### config.mk
export PLATFORM = ihp-sg13g2
export DESIGN_NAME = maze_solver_flat
export DESIGN_NICKNAME = d
export VERILOG_FILES = /design/src/rtl/maze_pkg.sv /design/src/rtl/maze_solver_if.sv /design/src/rtl/maze_move_stack.sv /design/src/rtl/maze_solver.sv /design/src/flat_wrapper.sv
export SDC_FILE = /design/constraint.sdc
export NUM_CORES = 1
export LEC_CHECK = 0
export BUFFER_PORTS_ARGS = -buffer_cell sg13g2_buf_2
export CAP_MARGIN = 20
export CORE_MARGIN = 24
export CORE_UTILIZATION = 44
export DETAILED_ROUTE_END_ITERATION = 16
export SLEW_MARGIN = 10
export SYNTH_ARGS = -nofsm -noshare
export SYNTH_HDL_FRONTEND = slang
export SYNTH_HIERARCHICAL = 1
export SYNTH_SLANG_ARGS = --single-unit
export TNS_END_PERCENT = 20
### constraint.sdc
create_clock -name clk -period 4 [get_ports clk]
set_input_delay 0.8 -clock clk [delete_from_list [all_inputs] [get_ports clk]]
set_output_delay 0.8 -clock clk [all_outputs]
set_load 0.01 [all_outputs]
### src/rtl/maze_pkg.sv
// Shared types, geometry constants and step helpers for the maze DFS solver.
package maze_pkg;
  localparam int unsigned COORD_W     = 4;
  localparam int unsigned STACK_DEPTH = 256;
  localparam int unsigned SP_W        = 9;

  typedef logic [COORD_W-1:0] coord_t;
  typedef enum logic [1:0] {RIGHT = 2'd0, DOWN = 2'd1, LEFT = 2'd2, UP = 2'd3} dir_t;
  typedef struct packed {
    coord_t x;
    coord_t y;
  } pos_t;

  typedef logic [2:0] state_t;
  localparam state_t ST_IDLE      = 3'd0;
  localparam state_t ST_CHK_START = 3'd1;
  localparam state_t ST_MARK      = 3'd2;
  localparam state_t ST_PROBE     = 3'd3;
  localparam state_t ST_BACKTRACK = 3'd4;
  localparam state_t ST_REPLAY    = 3'd5;
  localparam state_t ST_DONE      = 3'd6;
  localparam state_t ST_FAIL      = 3'd7;

  localparam coord_t START_X = '0;
  localparam coord_t START_Y = '0;
  localparam coord_t GOAL_X  = '1;
  localparam coord_t GOAL_Y  = '1;

  function automatic pos_t step(pos_t p, dir_t d);
    pos_t n;
    n = p;
    case (d)
      RIGHT:   n.y = p.y + 1'b1;
      DOWN:    n.x = p.x + 1'b1;
      LEFT:    n.y = p.y - 1'b1;
      default: n.x = p.x - 1'b1;
    endcase
    return n;
  endfunction

  // True when stepping from p in direction d stays inside the maze.
  function automatic logic in_bounds(pos_t p, dir_t d);
    case (d)
      RIGHT:   return p.y != '1;
      DOWN:    return p.x != '1;
      LEFT:    return p.y != '0;
      default: return p.x != '0;
    endcase
  endfunction

  function automatic dir_t opposite(dir_t d);
    logic [1:0] v;
    v = d + 2'd2;
    return dir_t'(v);
  endfunction
endpackage

### src/rtl/maze_solver_if.sv
// Maze-memory bit port plus the move stream, bundled between solver and its peers.
interface maze_solver_if;
  import maze_pkg::*;

  logic       mem_rd;
  logic       mem_wr;
  logic       mem_din;
  coord_t     mem_x;
  coord_t     mem_y;
  logic       mem_dout;
  logic [1:0] move;
  logic       move_valid;
  logic       move_ready;

  modport master (
    output mem_rd, mem_wr, mem_din, mem_x, mem_y, move, move_valid,
    input  mem_dout, move_ready
  );

  modport slave (
    input  mem_rd, mem_wr, mem_din, mem_x, mem_y, move, move_valid,
    output mem_dout, move_ready
  );
endinterface

### src/rtl/maze_move_stack.sv
// LIFO of path moves; also readable by index so the path replays start-to-goal.
module maze_move_stack
  import maze_pkg::*;
(
  input  logic            clk,
  input  logic            rst_n,
  input  logic            clear,
  input  logic            push,
  input  dir_t            push_dir,
  input  logic            pop,
  output dir_t            top,
  input  logic [SP_W-1:0] rd_idx,
  output dir_t            rd_data,
  output logic [SP_W-1:0] sp,
  output logic            empty
);
  dir_t            mem [STACK_DEPTH];
  logic [SP_W-2:0] top_idx;

  always_ff @(posedge clk) begin
    if (push) mem[sp[SP_W-2:0]] <= push_dir;
  end

  always_ff @(posedge clk) begin
    if (!rst_n || clear) sp <= '0;
    else if (push)       sp <= sp + 1'b1;
    else if (pop)        sp <= sp - 1'b1;
  end

  always_comb begin
    top_idx = sp[SP_W-2:0] - 1'b1;
    top     = mem[top_idx];
    rd_data = mem[rd_idx[SP_W-2:0]];
    empty   = (sp == '0);
  end
endmodule

### src/rtl/maze_solver.sv
// Depth-first maze solver: marks cells in the external bit memory, then replays the path.
module maze_solver
  import maze_pkg::*;
(
  input  logic clk,
  input  logic rst_n,
  input  logic start,
  output logic busy,
  output logic done,
  output logic fail,
  maze_solver_if.master bus
);
  state_t          state;
  pos_t            cur;
  logic [2:0]      dir;
  logic [SP_W-1:0] rd_idx;

  dir_t            pdir;
  pos_t            nbr;
  logic            nbr_ok;
  logic            start_ok;
  logic            push;
  logic            pop;
  dir_t            top;
  dir_t            rd_data;
  logic [SP_W-1:0] sp;
  logic            empty;

  // dir[2] marks the exhausted state: all four directions tried.
  always_comb begin
    pdir     = dir_t'(dir[1:0]);
    nbr      = step(cur, pdir);
    nbr_ok   = !dir[2] && in_bounds(cur, pdir);
    start_ok = start && (state == ST_IDLE || state == ST_DONE || state == ST_FAIL);
    push     = (state == ST_PROBE) && nbr_ok && !bus.mem_dout;
    pop      = (state == ST_BACKTRACK) && !empty;
  end

  maze_move_stack u_stack (
    .clk      (clk),
    .rst_n    (rst_n),
    .clear    (start_ok),
    .push     (push),
    .push_dir (pdir),
    .pop      (pop),
    .top      (top),
    .rd_idx   (rd_idx),
    .rd_data  (rd_data),
    .sp       (sp),
    .empty    (empty)
  );

  always_comb begin
    bus.mem_rd     = (state == ST_CHK_START) || ((state == ST_PROBE) && nbr_ok);
    bus.mem_wr     = (state == ST_MARK);
    bus.mem_din    = (state == ST_MARK);
    bus.mem_x      = (state == ST_PROBE) ? nbr.x : cur.x;
    bus.mem_y      = (state == ST_PROBE) ? nbr.y : cur.y;
    bus.move_valid = (state == ST_REPLAY);
    bus.move       = (state == ST_REPLAY) ? rd_data : 2'b00;
    busy           = !(state == ST_IDLE || state == ST_DONE || state == ST_FAIL);
    done           = (state == ST_DONE);
    fail           = (state == ST_FAIL);
  end

  always_ff @(posedge clk) begin
    if (!rst_n) begin
      state  <= ST_IDLE;
      cur    <= '0;
      dir    <= '0;
      rd_idx <= '0;
    end else begin
      case (state)
        ST_CHK_START: state <= bus.mem_dout ? ST_FAIL : ST_MARK;
        ST_MARK: begin
          dir <= '0;
          if (cur.x == GOAL_X && cur.y == GOAL_Y) begin
            rd_idx <= '0;
            state  <= ST_REPLAY;
          end else begin
            state <= ST_PROBE;
          end
        end
        ST_PROBE: begin
          if (dir[2]) begin
            state <= ST_BACKTRACK;
          end else if (push) begin
            cur   <= nbr;
            state <= ST_MARK;
          end else begin
            dir <= dir + 3'd1;
          end
        end
        ST_BACKTRACK: begin
          if (empty) begin
            state <= ST_FAIL;
          end else begin
            cur   <= step(cur, opposite(top));
            dir   <= {1'b0, top} + 3'd1;
            state <= ST_PROBE;
          end
        end
        ST_REPLAY: begin
          if (bus.move_ready) begin
            if (rd_idx == sp - 1'b1) state <= ST_DONE;
            else                     rd_idx <= rd_idx + 1'b1;
          end
        end
        default: begin
          if (start_ok) begin
            cur   <= '{x: START_X, y: START_Y};
            dir   <= '0;
            state <= ST_CHK_START;
          end
        end
      endcase
    end
  end
endmodule

### src/flat_wrapper.sv
// flat-port wrapper written by rule: the top's interface ports become plain ports
module maze_solver_flat import maze_pkg::*;
  (clk, rst_n, start, busy, done, fail, bus_mem_rd, bus_mem_wr, bus_mem_din, bus_mem_x, bus_mem_y, bus_move, bus_move_valid, bus_mem_dout, bus_move_ready);
  maze_solver_if bus_i ();
  input  logic clk;
  input  logic rst_n;
  input  logic start;
  output logic busy;
  output logic done;
  output logic fail;
  output wire logic [$bits(bus_i.mem_rd)-1:0] bus_mem_rd;
  output wire logic [$bits(bus_i.mem_wr)-1:0] bus_mem_wr;
  output wire logic [$bits(bus_i.mem_din)-1:0] bus_mem_din;
  output wire logic [$bits(bus_i.mem_x)-1:0] bus_mem_x;
  output wire logic [$bits(bus_i.mem_y)-1:0] bus_mem_y;
  output wire logic [$bits(bus_i.move)-1:0] bus_move;
  output wire logic [$bits(bus_i.move_valid)-1:0] bus_move_valid;
  input wire logic [$bits(bus_i.mem_dout)-1:0] bus_mem_dout;
  input wire logic [$bits(bus_i.move_ready)-1:0] bus_move_ready;
  assign bus_mem_rd = bus_i.mem_rd;
  assign bus_mem_wr = bus_i.mem_wr;
  assign bus_mem_din = bus_i.mem_din;
  assign bus_mem_x = bus_i.mem_x;
  assign bus_mem_y = bus_i.mem_y;
  assign bus_move = bus_i.move;
  assign bus_move_valid = bus_i.move_valid;
  assign bus_i.mem_dout = bus_mem_dout;
  assign bus_i.move_ready = bus_move_ready;
  maze_solver u_core (.clk(clk), .rst_n(rst_n), .start(start), .busy(busy), .done(done), .fail(fail), .bus(bus_i));
endmodule
==> impl_metrics.tcl, run 1 <==
set metrics [dict create \
    worstSetupPathType "reg -> reg" \
    dp_hpwl_um 110000 \
    finalWeightedCongestion 0.558 \
    run_status "complete, but fails checks" \
    maxSlewHeadroom_pct 72.2 \
    hold_ws_ns 0.326 \
    clockPowerShare_pct 35.9 \
    number_of_buffers_on_the_longest_clock_path 3 \
    detail_route.first_pass.iterations 5 \
    floorplan.die.height_um 414 \
    number_of_max_fanout_violations_in_the_final_report 1 \
    final.period_utilization_pct 91.4 \
    synth-seq-area-share_pct 45.3 \
    netlist_area_um2 58900 \
    layout-drive-gt1-share_pct 4.97 \
    floorplan.core_area_um2 133000 \
    post_cts_resize_count 0 \
    dp_cells 3282 \
    n_fill_cell 7128 \
    boundaryPins 22 \
    synth_area_per_cell_um2 22.2 \
    post-cts-setup-buffer-count 0 \
    route.detailed.vias_per_inst 7.12 \
    vdd.ir_drop.worst_mv 5.79 \
    finClkSkew_ns 0.00990 \
    postRouteAntennaNets 0 \
    share_comb_of_total_power_pct 13.2 \
    effective_utilization_at_floorplan_pct 44.4 \
    largest_net_degree_at_the_start_of_global_routing 17 \
    grt_setup_unrepaired "false" \
    power.static_leakage_nw 4500 \
    nNetsFinal 3374 \
    worst_setup_path_end_kind "flip-flop" \
    cts_num_sinks 544 \
    final-setup-viol-count 0 \
    grt_overflow 0 \
    layout_setup_ws_ns 0.344 \
    max_freq_ghz 0.273 \
    power_per_cell_area_nw_per_um2 219 \
    total_count_of_max_transition_violations_in_the_final_report 0 \
    max_slew.worst_pin.slew_ns 0.697 \
    die-width_um 414 \
    n_tap_cell 0 \
    crit_required_ns 4.22 \
    min_path_type "reg -> reg" \
    cts_made_buffers 85 \
    cts_tree "built" \
    grt_pass1_vias 24600 \
    vias_after_detailed_routing 24100 \
    cts-htree-levels 4 \
    synth_seq_cells 544 \
    largest_cells_by_area_after_synthesis "dfrbpq_1 (45%), mux2_1 (18%), mux4_1 (16%)" \
    final_critical_delay_including_setup_and_external_delays_ns 3.66 \
    groute.usage.overall_pct 10.6 \
    timing.critical_path.from_type "flip-flop" \
    timing.max_cap.violations 0 \
    switching_share_pct 20.1 \
    detail_route.drc_violations 0 \
    clk_pin_slew_worst_paths_ns 0.03 \
    cp_max_fo 8 \
    fin_area_um2 67000 \
    synth_cells 2655 \
    critical_path_arrival_ns 3.88 \
    routedWlPerCell_um 42.4 \
    ys.warnings.count 5 \
    power_mw 14.7 \
    cts.hold.buffers_added 0 \
    report.final.hold_viol_count 0 \
    fp-row-count 96 \
    layout-area-overhead-vs-synth_pct 13.8 \
    failed_checks "fanout limit" \
    final_cell_count_no_fill 3379 \
    area_post_placement_um2 62600 \
    post_synth_num_cell_types 41 \
    power_switching_mw 2.96 \
    grt_antenna_before_repair 0 \
    root_buffer "buf_16" \
    insertion_delay_ns 0.34 \
    fraction_of_synthesized_cell_area_taken_by_the_top_area_cell_type_pct 45.3 \
    power.sequential.fraction_pct 50.8 \
    utilization_pct 50.5 \
    tns_ns 0 \
    postRouteWirelength_um 143000 \
    io_buffers 21 \
    dr.first_iter.drc_count 1847 \
    synth_largest_area_cell "dfrbpq_1" \
    pre_cts_slack_ns 0.448 \
    n_antenna_cell 0 \
    cell_internal_pwr_mw 11.7 \
    first_pass_grt_wire_length_um 205000 \
    die_area_um2 171000 \
]
[synth_stat cells (all sizes together)]
library cell	count
xor2	8
nor2b	38
nand2	89
tiehi	2
a21o	25
nand3	49
and3	9
nand4	15
a221oi	52
nand2b	21
nor4	15
buf	275
and4	4
nor2	329
nand3b	6
a21oi	56
and2	27
dfrbpq	544
or3	4
o21ai	79
or4	4
or2	15
mux2	582
mux4	253
a22oi	43
nor3	43
xnor2	25
inv	43
[state kept, by name, indices dropped and copies added (netlist names)]
signal / flops
u_core/cur: 8
u_core/dir: 3
u_core/u_stack/sp: 9
u_core/u_stack/mem: 512
u_core/rd_idx: 9
u_core/state: 3
[cells by family (layout without fill, tap and decap cells)]
family	Yosys count	after routing	synth area share, %
mux	835	835	34.3
simple gates	668	668	9.43
flops	544	544	45.3
buf+inv	318	500	5.45
compound gates	255	255	4.70
xor+xnor	33	33	0.814
other cells	2	544	0.0247
[layout make-up]
type / instances / area, um2 / area share [%]
Inverter: 43 / 252 / 0.377
Tie cell: 544 / 3950 / 5.89
Multi-Input combinational cell: 1791 / 29000 / 43.3
Sequential cell: 544 / 26600 / 39.8
Timing Repair Buffer: 360 / 2730 / 4.07
Clock buffer: 97 / 4400 / 6.57
[per-layer routing]
layer | GRT usage [%] | wire length [um] | part of all wire (%) | up-vias
Metal5 | 0.0614 | 761 | 0.53 | -
Metal4 | 0.889 | 8680 | 6.1 | 76
Metal3 | 17.7 | 65000 | 45 | 1036
Metal2 | 24.6 | 68700 | 48 | 11500
Metal1 | - | - | - | 11400
[power groups by stage]
stage | combinational [mW] | sequential, mW | clock (mW)
floorplan | 1.46 | 7.50 | 0
global placement | 1.87 | 7.52 | 0
detailed placement | 1.89 | 7.52 | 0
CTS | 1.90 | 7.46 | 5.30
global route | 2.08 | 7.46 | 5.51
finish | 1.94 | 7.46 | 5.28
[final timing paths]
path / endpoint / slack, ns / from / cells past startpoint
hold / removal: u_core/u_stack/mem[191][0] / 0.33 / u_core/u_stack/mem[191][0] / 2
setup reg to reg: u_core/cur[3] / 0.34 / u_core/u_stack/sp[0] / 19
setup / recovery: u_core/cur[3] / 0.34 / u_core/u_stack/sp[0] / 19
hold reg to reg: u_core/u_stack/mem[191][0] / 0.33 / u_core/u_stack/mem[191][0] / 2
[cells in the final DEF (no fill, tap or decap), types with 5 or more instances in the layout]
cell type / instances
and2_1: 27
and3_1: 7
a221oi_1: 52
nand3b_1: 6
nand3_1: 49
nor2_2: 5
a21oi_1: 55
nor2_1: 324
nand4_1: 15
nand2_1: 87
nor2b_1: 37
a21o_1: 25
xor2_1: 8
tiehi: 544
nand2b_1: 21
dfrbpq_1: 544
buf_1: 311
a22oi_1: 43
xnor2_1: 25
o21ai_1: 79
inv_1: 37
or2_1: 15
buf_2: 46
mux2_1: 582
mux4_1: 253
buf_16: 97
nor3_1: 42
nor4_1: 11
[worst max-delay path, stage by stage (launching register included)]
cell,delay [ns]
dfrbpq_1,0.22
buf_1,0.14
buf_1,0.19
nor2b_1,0.49
buf_1,0.39
buf_1,0.21
a221oi_1,0.12
a21oi_1,0.09
nor3_1,0.06
nor3_1,0.15
a221oi_1,0.19
nor4_1,0.35
buf_1,0.19
nor2_1,0.13
nor3_1,0.14
nand2b_1,0.11
a21oi_1,0.07
a21o_1,0.13
mux2_1,0.12
nor2_2,0.04
(Power assumes the default switching activity.)
==> inputs of run 2 (changes only) <==
--- a/config.mk
+++ b/config.mk
@@ -10,6 +10,7 @@
 export CORE_MARGIN = 24
 export CORE_UTILIZATION = 44
 export DETAILED_ROUTE_END_ITERATION = 16
+export RECOVER_POWER = 100
 export SLEW_MARGIN = 10
 export SYNTH_ARGS = -nofsm -noshare
 export SYNTH_HDL_FRONTEND = slang
==> constraint.sdc (replaced) <==
create_clock -name clk -period 4 [get_ports clk]
set_input_delay 0.4 -clock clk [delete_from_list [all_inputs] [get_ports clk]]
set_output_delay 0.4 -clock clk [all_outputs]
set_load 0.01 [all_outputs]
==> impl_metrics.tcl, run 2 (same netlist as run 1, synthesis figures left out) <==
set metrics [dict create \
    power_mw 14.7 \
    tns_ns 0 \
    effective_utilization_at_floorplan_pct 44.4 \
    largest_net_degree_at_the_start_of_global_routing 17 \
    max_freq_ghz 0.263 \
    largest_reg_flops 512 \
    final-setup-viol-count 0 \
    fin_area_um2 66900 \
    root_buffer "buf_16" \
    worst_setup_path_end_kind "flip-flop" \
    grt_setup_unrepaired "false" \
    power_per_cell_area_nw_per_um2 219 \
    power.static_leakage_nw 4480 \
    final_critical_delay_including_setup_and_external_delays_ns 3.80 \
    dp_cells 3283 \
    io_buffers 21 \
    layout_common_cells "mux2_1 (582), dfrbpq_1 (544), tiehi (544), buf_1 (343), nor2_1 (326)" \
    cts-htree-levels 4 \
    timing.critical_path.from_type "flip-flop" \
    pre_cts_slack_ns 0.369 \
    layout-drive-gt1-share_pct 3.91 \
    final_cell_count_no_fill 3380 \
    cts.hold.buffers_added 0 \
    final_common_cell "mux2_1" \
    grt_overflow 0 \
    vdd.ir_drop.worst_mv 5.74 \
    worstSetupPathType "reg -> reg" \
    area_post_placement_um2 62600 \
    maxSlewHeadroom_pct 71.0 \
    utilization_pct 50.4 \
    layout_setup_ws_ns 0.204 \
    insertion_delay_ns 0.35 \
    finClkSkew_ns 0.0123 \
    routedWlPerCell_um 41.9 \
    floorplan.die.height_um 414 \
    cts_made_buffers 85 \
    number_of_max_fanout_violations_in_the_final_report 1 \
    finalWeightedCongestion 0.533 \
    dp_hpwl_um 109000 \
    detail_route.drc_violations 0 \
    min_path_type "in -> reg" \
    crit_required_ns 4.21 \
    die-width_um 414 \
    hold_ws_ns 0.293 \
    postRouteAntennaNets 0 \
    first_pass_grt_wire_length_um 205000 \
    nNetsFinal 3375 \
    failed_checks "fanout limit" \
    total_count_of_max_transition_violations_in_the_final_report 0 \
    ff_to_ff_setup_slack_ns 0.20 \
    grt_antenna_before_repair 0 \
    floorplan.core_area_um2 133000 \
    cts_num_sinks 544 \
    vias_after_detailed_routing 23800 \
    post_cts_resize_count 0 \
    max_slew.worst_pin.slew_ns 0.728 \
    detail_route.first_pass.iterations 5 \
    clk_pin_slew_worst_paths_ns 0.03 \
    layout-area-overhead-vs-synth_pct 13.7 \
    timing.max_cap.violations 0 \
    post-cts-setup-buffer-count 0 \
    number_of_buffers_on_the_longest_clock_path 3 \
    report.final.hold_viol_count 0 \
    critical_path_arrival_ns 4.01 \
    cp_max_fo 8 \
    n_antenna_cell 0 \
    final.period_utilization_pct 94.9 \
    n_tap_cell 0 \
    fp-row-count 96 \
    boundaryPins 22 \
    postRouteWirelength_um 141000 \
    dr.first_iter.drc_count 1941 \
    grt_pass1_vias 24500 \
    route.detailed.vias_per_inst 7.03 \
    run_status "complete, but fails checks" \
    cts_tree "built" \
    groute.usage.overall_pct 10.6 \
    die_area_um2 171000 \
]
==> run 2: cell types whose count changed in the layout (fill, tap and decap cells not counted), sizes merged <==
| cell | delta |
|---|---|
| buf | +1 |
==> run 2: where the power goes <==
part / total, mW / switching (mW) / internal (mW)
clock: 5.27 / 1.75 / 3.52
combinational: 1.95 / 1.17 / 0.784
sequential: 7.46 / 0.0359 / 7.42
total: 14.7 / 2.95 / 11.7
==> run 2: cell type report <==
class,count,area (um2)
Clock buffer,97,4400
Multi-Input combinational cell,1791,29000
Timing Repair Buffer,361,2680
Fill cell,7172,65800
Sequential cell,544,26600
Tie cell,544,3950
Inverter,43,250
==> run 2: path summary, 6_finish.rpt <==
kind | from | end | cells past startpoint
setup reg to reg | u_core/u_stack/sp[1] | u_core/cur[3] | 19
setup / recovery | u_core/u_stack/sp[1] | u_core/cur[3] | 19
hold / removal | rst_n | u_core/rd_idx[0] | 3
hold reg to reg | u_core/u_stack/mem[125][1] | u_core/u_stack/mem[125][1] | 1
==> run 2: worst max-delay path, cell delays in order (launching register included) <==
cell and delay, ns:
dfrbpq_1 0.27, buf_1 0.18, buf_1 0.21, nor2b_1 0.55
buf_1 0.39, buf_1 0.19, a22oi_1 0.09, a21o_1 0.13
a22oi_1 0.09, and4_1 0.20, nor3_1 0.12, nor4_1 0.31
buf_1 0.18, nor2_1 0.12, nor3_1 0.14, nand2b_1 0.11
a21oi_1 0.07, a21o_1 0.13, mux2_1 0.12, nor2_1 0.06
==> run 2: routing by layer <==
layer   track usage (%)  routed length [um]  vias up
Metal5            0.170                1130        -
Metal3             17.5               64000      958
Metal4            0.657                7940       56
Metal1                -                   -    11400
Metal2             24.9               68400    11300
==> inputs of run 3 (changes only) <==
--- a/config.mk
+++ b/config.mk
@@ -10,6 +10,7 @@
 export CORE_MARGIN = 24
 export CORE_UTILIZATION = 44
 export DETAILED_ROUTE_END_ITERATION = 16
+export GPL_TIMING_DRIVEN = 0
 export RECOVER_POWER = 100
 export SLEW_MARGIN = 10
 export SYNTH_ARGS = -nofsm -noshare
==> impl_metrics.tcl, run 3 (same netlist as run 1, synthesis figures left out) <==
set metrics [dict create \
    run_status "complete, but fails checks" \
    failed_checks "fanout limit" \
    final_critical_delay_including_setup_and_external_delays_ns 3.88 \
    final-setup-viol-count 0 \
    power_switching_mw 3.37 \
    max_slew.worst_pin.slew_ns 0.694 \
    ff_to_ff_setup_slack_ns 0.12 \
    cts_num_sinks 544 \
    clk_pin_slew_worst_paths_ns 0.03 \
    number_of_max_fanout_violations_in_the_final_report 1 \
    dr.first_iter.drc_count 2524 \
    fp-row-count 96 \
    cts_tree "built" \
    detail_route.drc_violations 0 \
    critical_path_arrival_ns 4.10 \
    power_per_cell_area_nw_per_um2 221 \
    route.detailed.vias_per_inst 7.37 \
    worst_setup_path_end_kind "flip-flop" \
    die_area_um2 171000 \
    hold_path_depth 4 \
    number_of_buffers_on_the_longest_clock_path 3 \
    grt_setup_unrepaired "false" \
    nNetsFinal 3526 \
    hold_ws_ns 0.303 \
    timing.max_cap.violations 0 \
    boundaryPins 22 \
    switching_share_pct 22.1 \
    insertion_delay_ns 0.35 \
    floorplan.core_area_um2 133000 \
    max_freq_ghz 0.258 \
    n_tap_cell 0 \
    finalWeightedCongestion 0.574 \
    timing.critical_path.from "u_core/u_stack/sp[1]" \
    report.final.hold_viol_count 0 \
    root_buffer "buf_16" \
    floorplan.die.height_um 414 \
    power.static_leakage_nw 4390 \
    vias_after_detailed_routing 26000 \
    grt_pass1_vias 25100 \
    crit_required_ns 4.22 \
    clockPowerShare_pct 34.8 \
    setup.worst_path.end "u_core/cur[3]" \
    io_buffers 21 \
    worstReg2RegStart "u_core/u_stack/sp[1]" \
    cell_internal_pwr_mw 11.9 \
    largest_reg_flops 512 \
    maxSlewHeadroom_pct 72.3 \
    cpMaxStageDelayCell "buf_1" \
    vdd.ir_drop.worst_mv 4.17 \
    crit_path_cell_trace "buf_8 > buf_8 > buf_2 > buf_8 > buf_1 > buf_4 > buf_2 > mux4_1 > a221oi_1 > nor4_2 > a221oi_1 > nor4_2 > buf_2 > buf_2 > nor2_2 > nand3_1 > nor2b_1 > a221oi_1 > a21o_1 > mux2_1 > nor2_2" \
    critical_path_depth 21 \
    postRouteAntennaNets 0 \
    die-width_um 414 \
    path_depth_of_the_worst_reg2reg_path 21 \
    worstSetupPathType "reg -> reg" \
    max_stage_delay_ns 0.39 \
    timing.critical_path.buf_inv 9 \
    power.sequential.fraction_pct 48.8 \
    share_comb_of_total_power_pct 16.4 \
    cp_max_fo 8 \
    first_pass_grt_wire_length_um 249000 \
    layout-drive-gt1-share_pct 8.44 \
    routedWlPerCell_um 52.6 \
    grt_overflow 0 \
    worstReg2RegEnd "u_core/cur[3]" \
    cts_made_buffers 85 \
    n_antenna_cell 0 \
    groute.usage.overall_pct 13.8 \
    dp_hpwl_um 145000 \
    final_common_cell "mux2_1" \
    postRouteWirelength_um 186000 \
    cell_family_with_the_largest_share_of_critical_path_delay "buffers and inverters" \
    grt_antenna_before_repair 1 \
    power_mw 15.3 \
    finClkSkew_ns 0.0229 \
    layout_common_cells "mux2_1 (582), dfrbpq_1 (544), tiehi (544), buf_1 (332), nor2_1 (324)" \
    detail_route.first_pass.iterations 5 \
    min_path_type "in -> reg" \
    effective_utilization_at_floorplan_pct 44.4 \
    total_count_of_max_transition_violations_in_the_final_report 0 \
    critical_path.most_common_cell "buf_2" \
    layout-area-overhead-vs-synth_pct 17.1 \
    timing.critical_path.from_type "flip-flop" \
    cts-htree-levels 4 \
    final.period_utilization_pct 97.0 \
    largest_net_degree_at_the_start_of_global_routing 17 \
]
==> run 3: per-layer routing <==
| metal | up-vias | wire [um] | GRT usage (%) |
|---|---|---|---|
| Metal1 | 11700 | - | - |
| Metal2 | 12500 | 78200 | 30.1 |
| Metal5 | - | 2590 | 0.462 |
| Metal4 | 184 | 20400 | 2.49 |
| Metal3 | 1655 | 84700 | 23.1 |
==> run 3: per-stage QoR <==
step	util (%)	instance area [um2]	std cells	worst slack (ns)	TNS, ns
4_1_cts	52.1	69100	3530	0.0101	0
2_1_floorplan	-	62800	3197	1.63	0
5_1_grt	51.9	68900	3531	0.0340	0
6_report	51.9	68900	3531	0.119	0
3_3_place_gp	47.5	63000	3218	0.160	0
3_5_place_dp	48.6	64500	3429	-1.26	-11.58
==> run 3: how the worst min path moves through the flow <==
stage                                          start                          to  slack [ns]
after floorplan           u_core/u_stack/mem[191][0]  u_core/u_stack/mem[191][0]        0.29
after global placement    u_core/u_stack/mem[103][0]  u_core/u_stack/mem[103][0]        0.31
after detailed placement  u_core/u_stack/mem[103][0]  u_core/u_stack/mem[103][0]        0.31
after CTS                             bus_move_ready            u_core/rd_idx[0]        0.23
after global routing                  bus_move_ready            u_core/rd_idx[0]        0.23
final                                 bus_move_ready            u_core/rd_idx[0]        0.30
==> run 3: what timing repair did <==
item                                    CTS  global route
endpoints found under the setup margin   12            11
hold buffers                              0             0
gates resized for setup                  37            15
setup buffers                             4             1
pin swaps                                 4             2
==> run 3: power by group through the flow <==
stage / Sequential, mW / Combinational (mW) / Clock (mW)
global route: 7.45 / 2.61 / 5.49
finish: 7.45 / 2.51 / 5.31
global placement: 7.51 / 2.18 / 0
floorplan: 7.50 / 1.46 / 0
CTS: 7.45 / 2.42 / 5.29
detailed placement: 7.51 / 2.37 / 0
==> run 3: worst reg2reg max path, stage delays in order (launching register included) <==
cell and delay (ns):
dfrbpq_1 0.28, buf_8 0.14, buf_8 0.08, buf_2 0.21, buf_8 0.15, buf_1 0.39
buf_4 0.25, buf_2 0.29, mux4_1 0.30, a221oi_1 0.24, nor4_2 0.12, a221oi_1 0.25
nor4_2 0.10, buf_2 0.11, buf_2 0.13, nor2_2 0.14, nand3_1 0.13, nor2b_1 0.10
a221oi_1 0.12, a21o_1 0.10, mux2_1 0.10, nor2_2 0.03
==> run 3: final cells by class <==
class	count	area (um2)
plain buffers	275	2770
fillers	7123	63800
repair buffers	237	1870
flip-flops and latches	544	26600
inverters	43	252
multi-input cells	1791	29000
clock buffers	97	4400
tie cells	544	3950
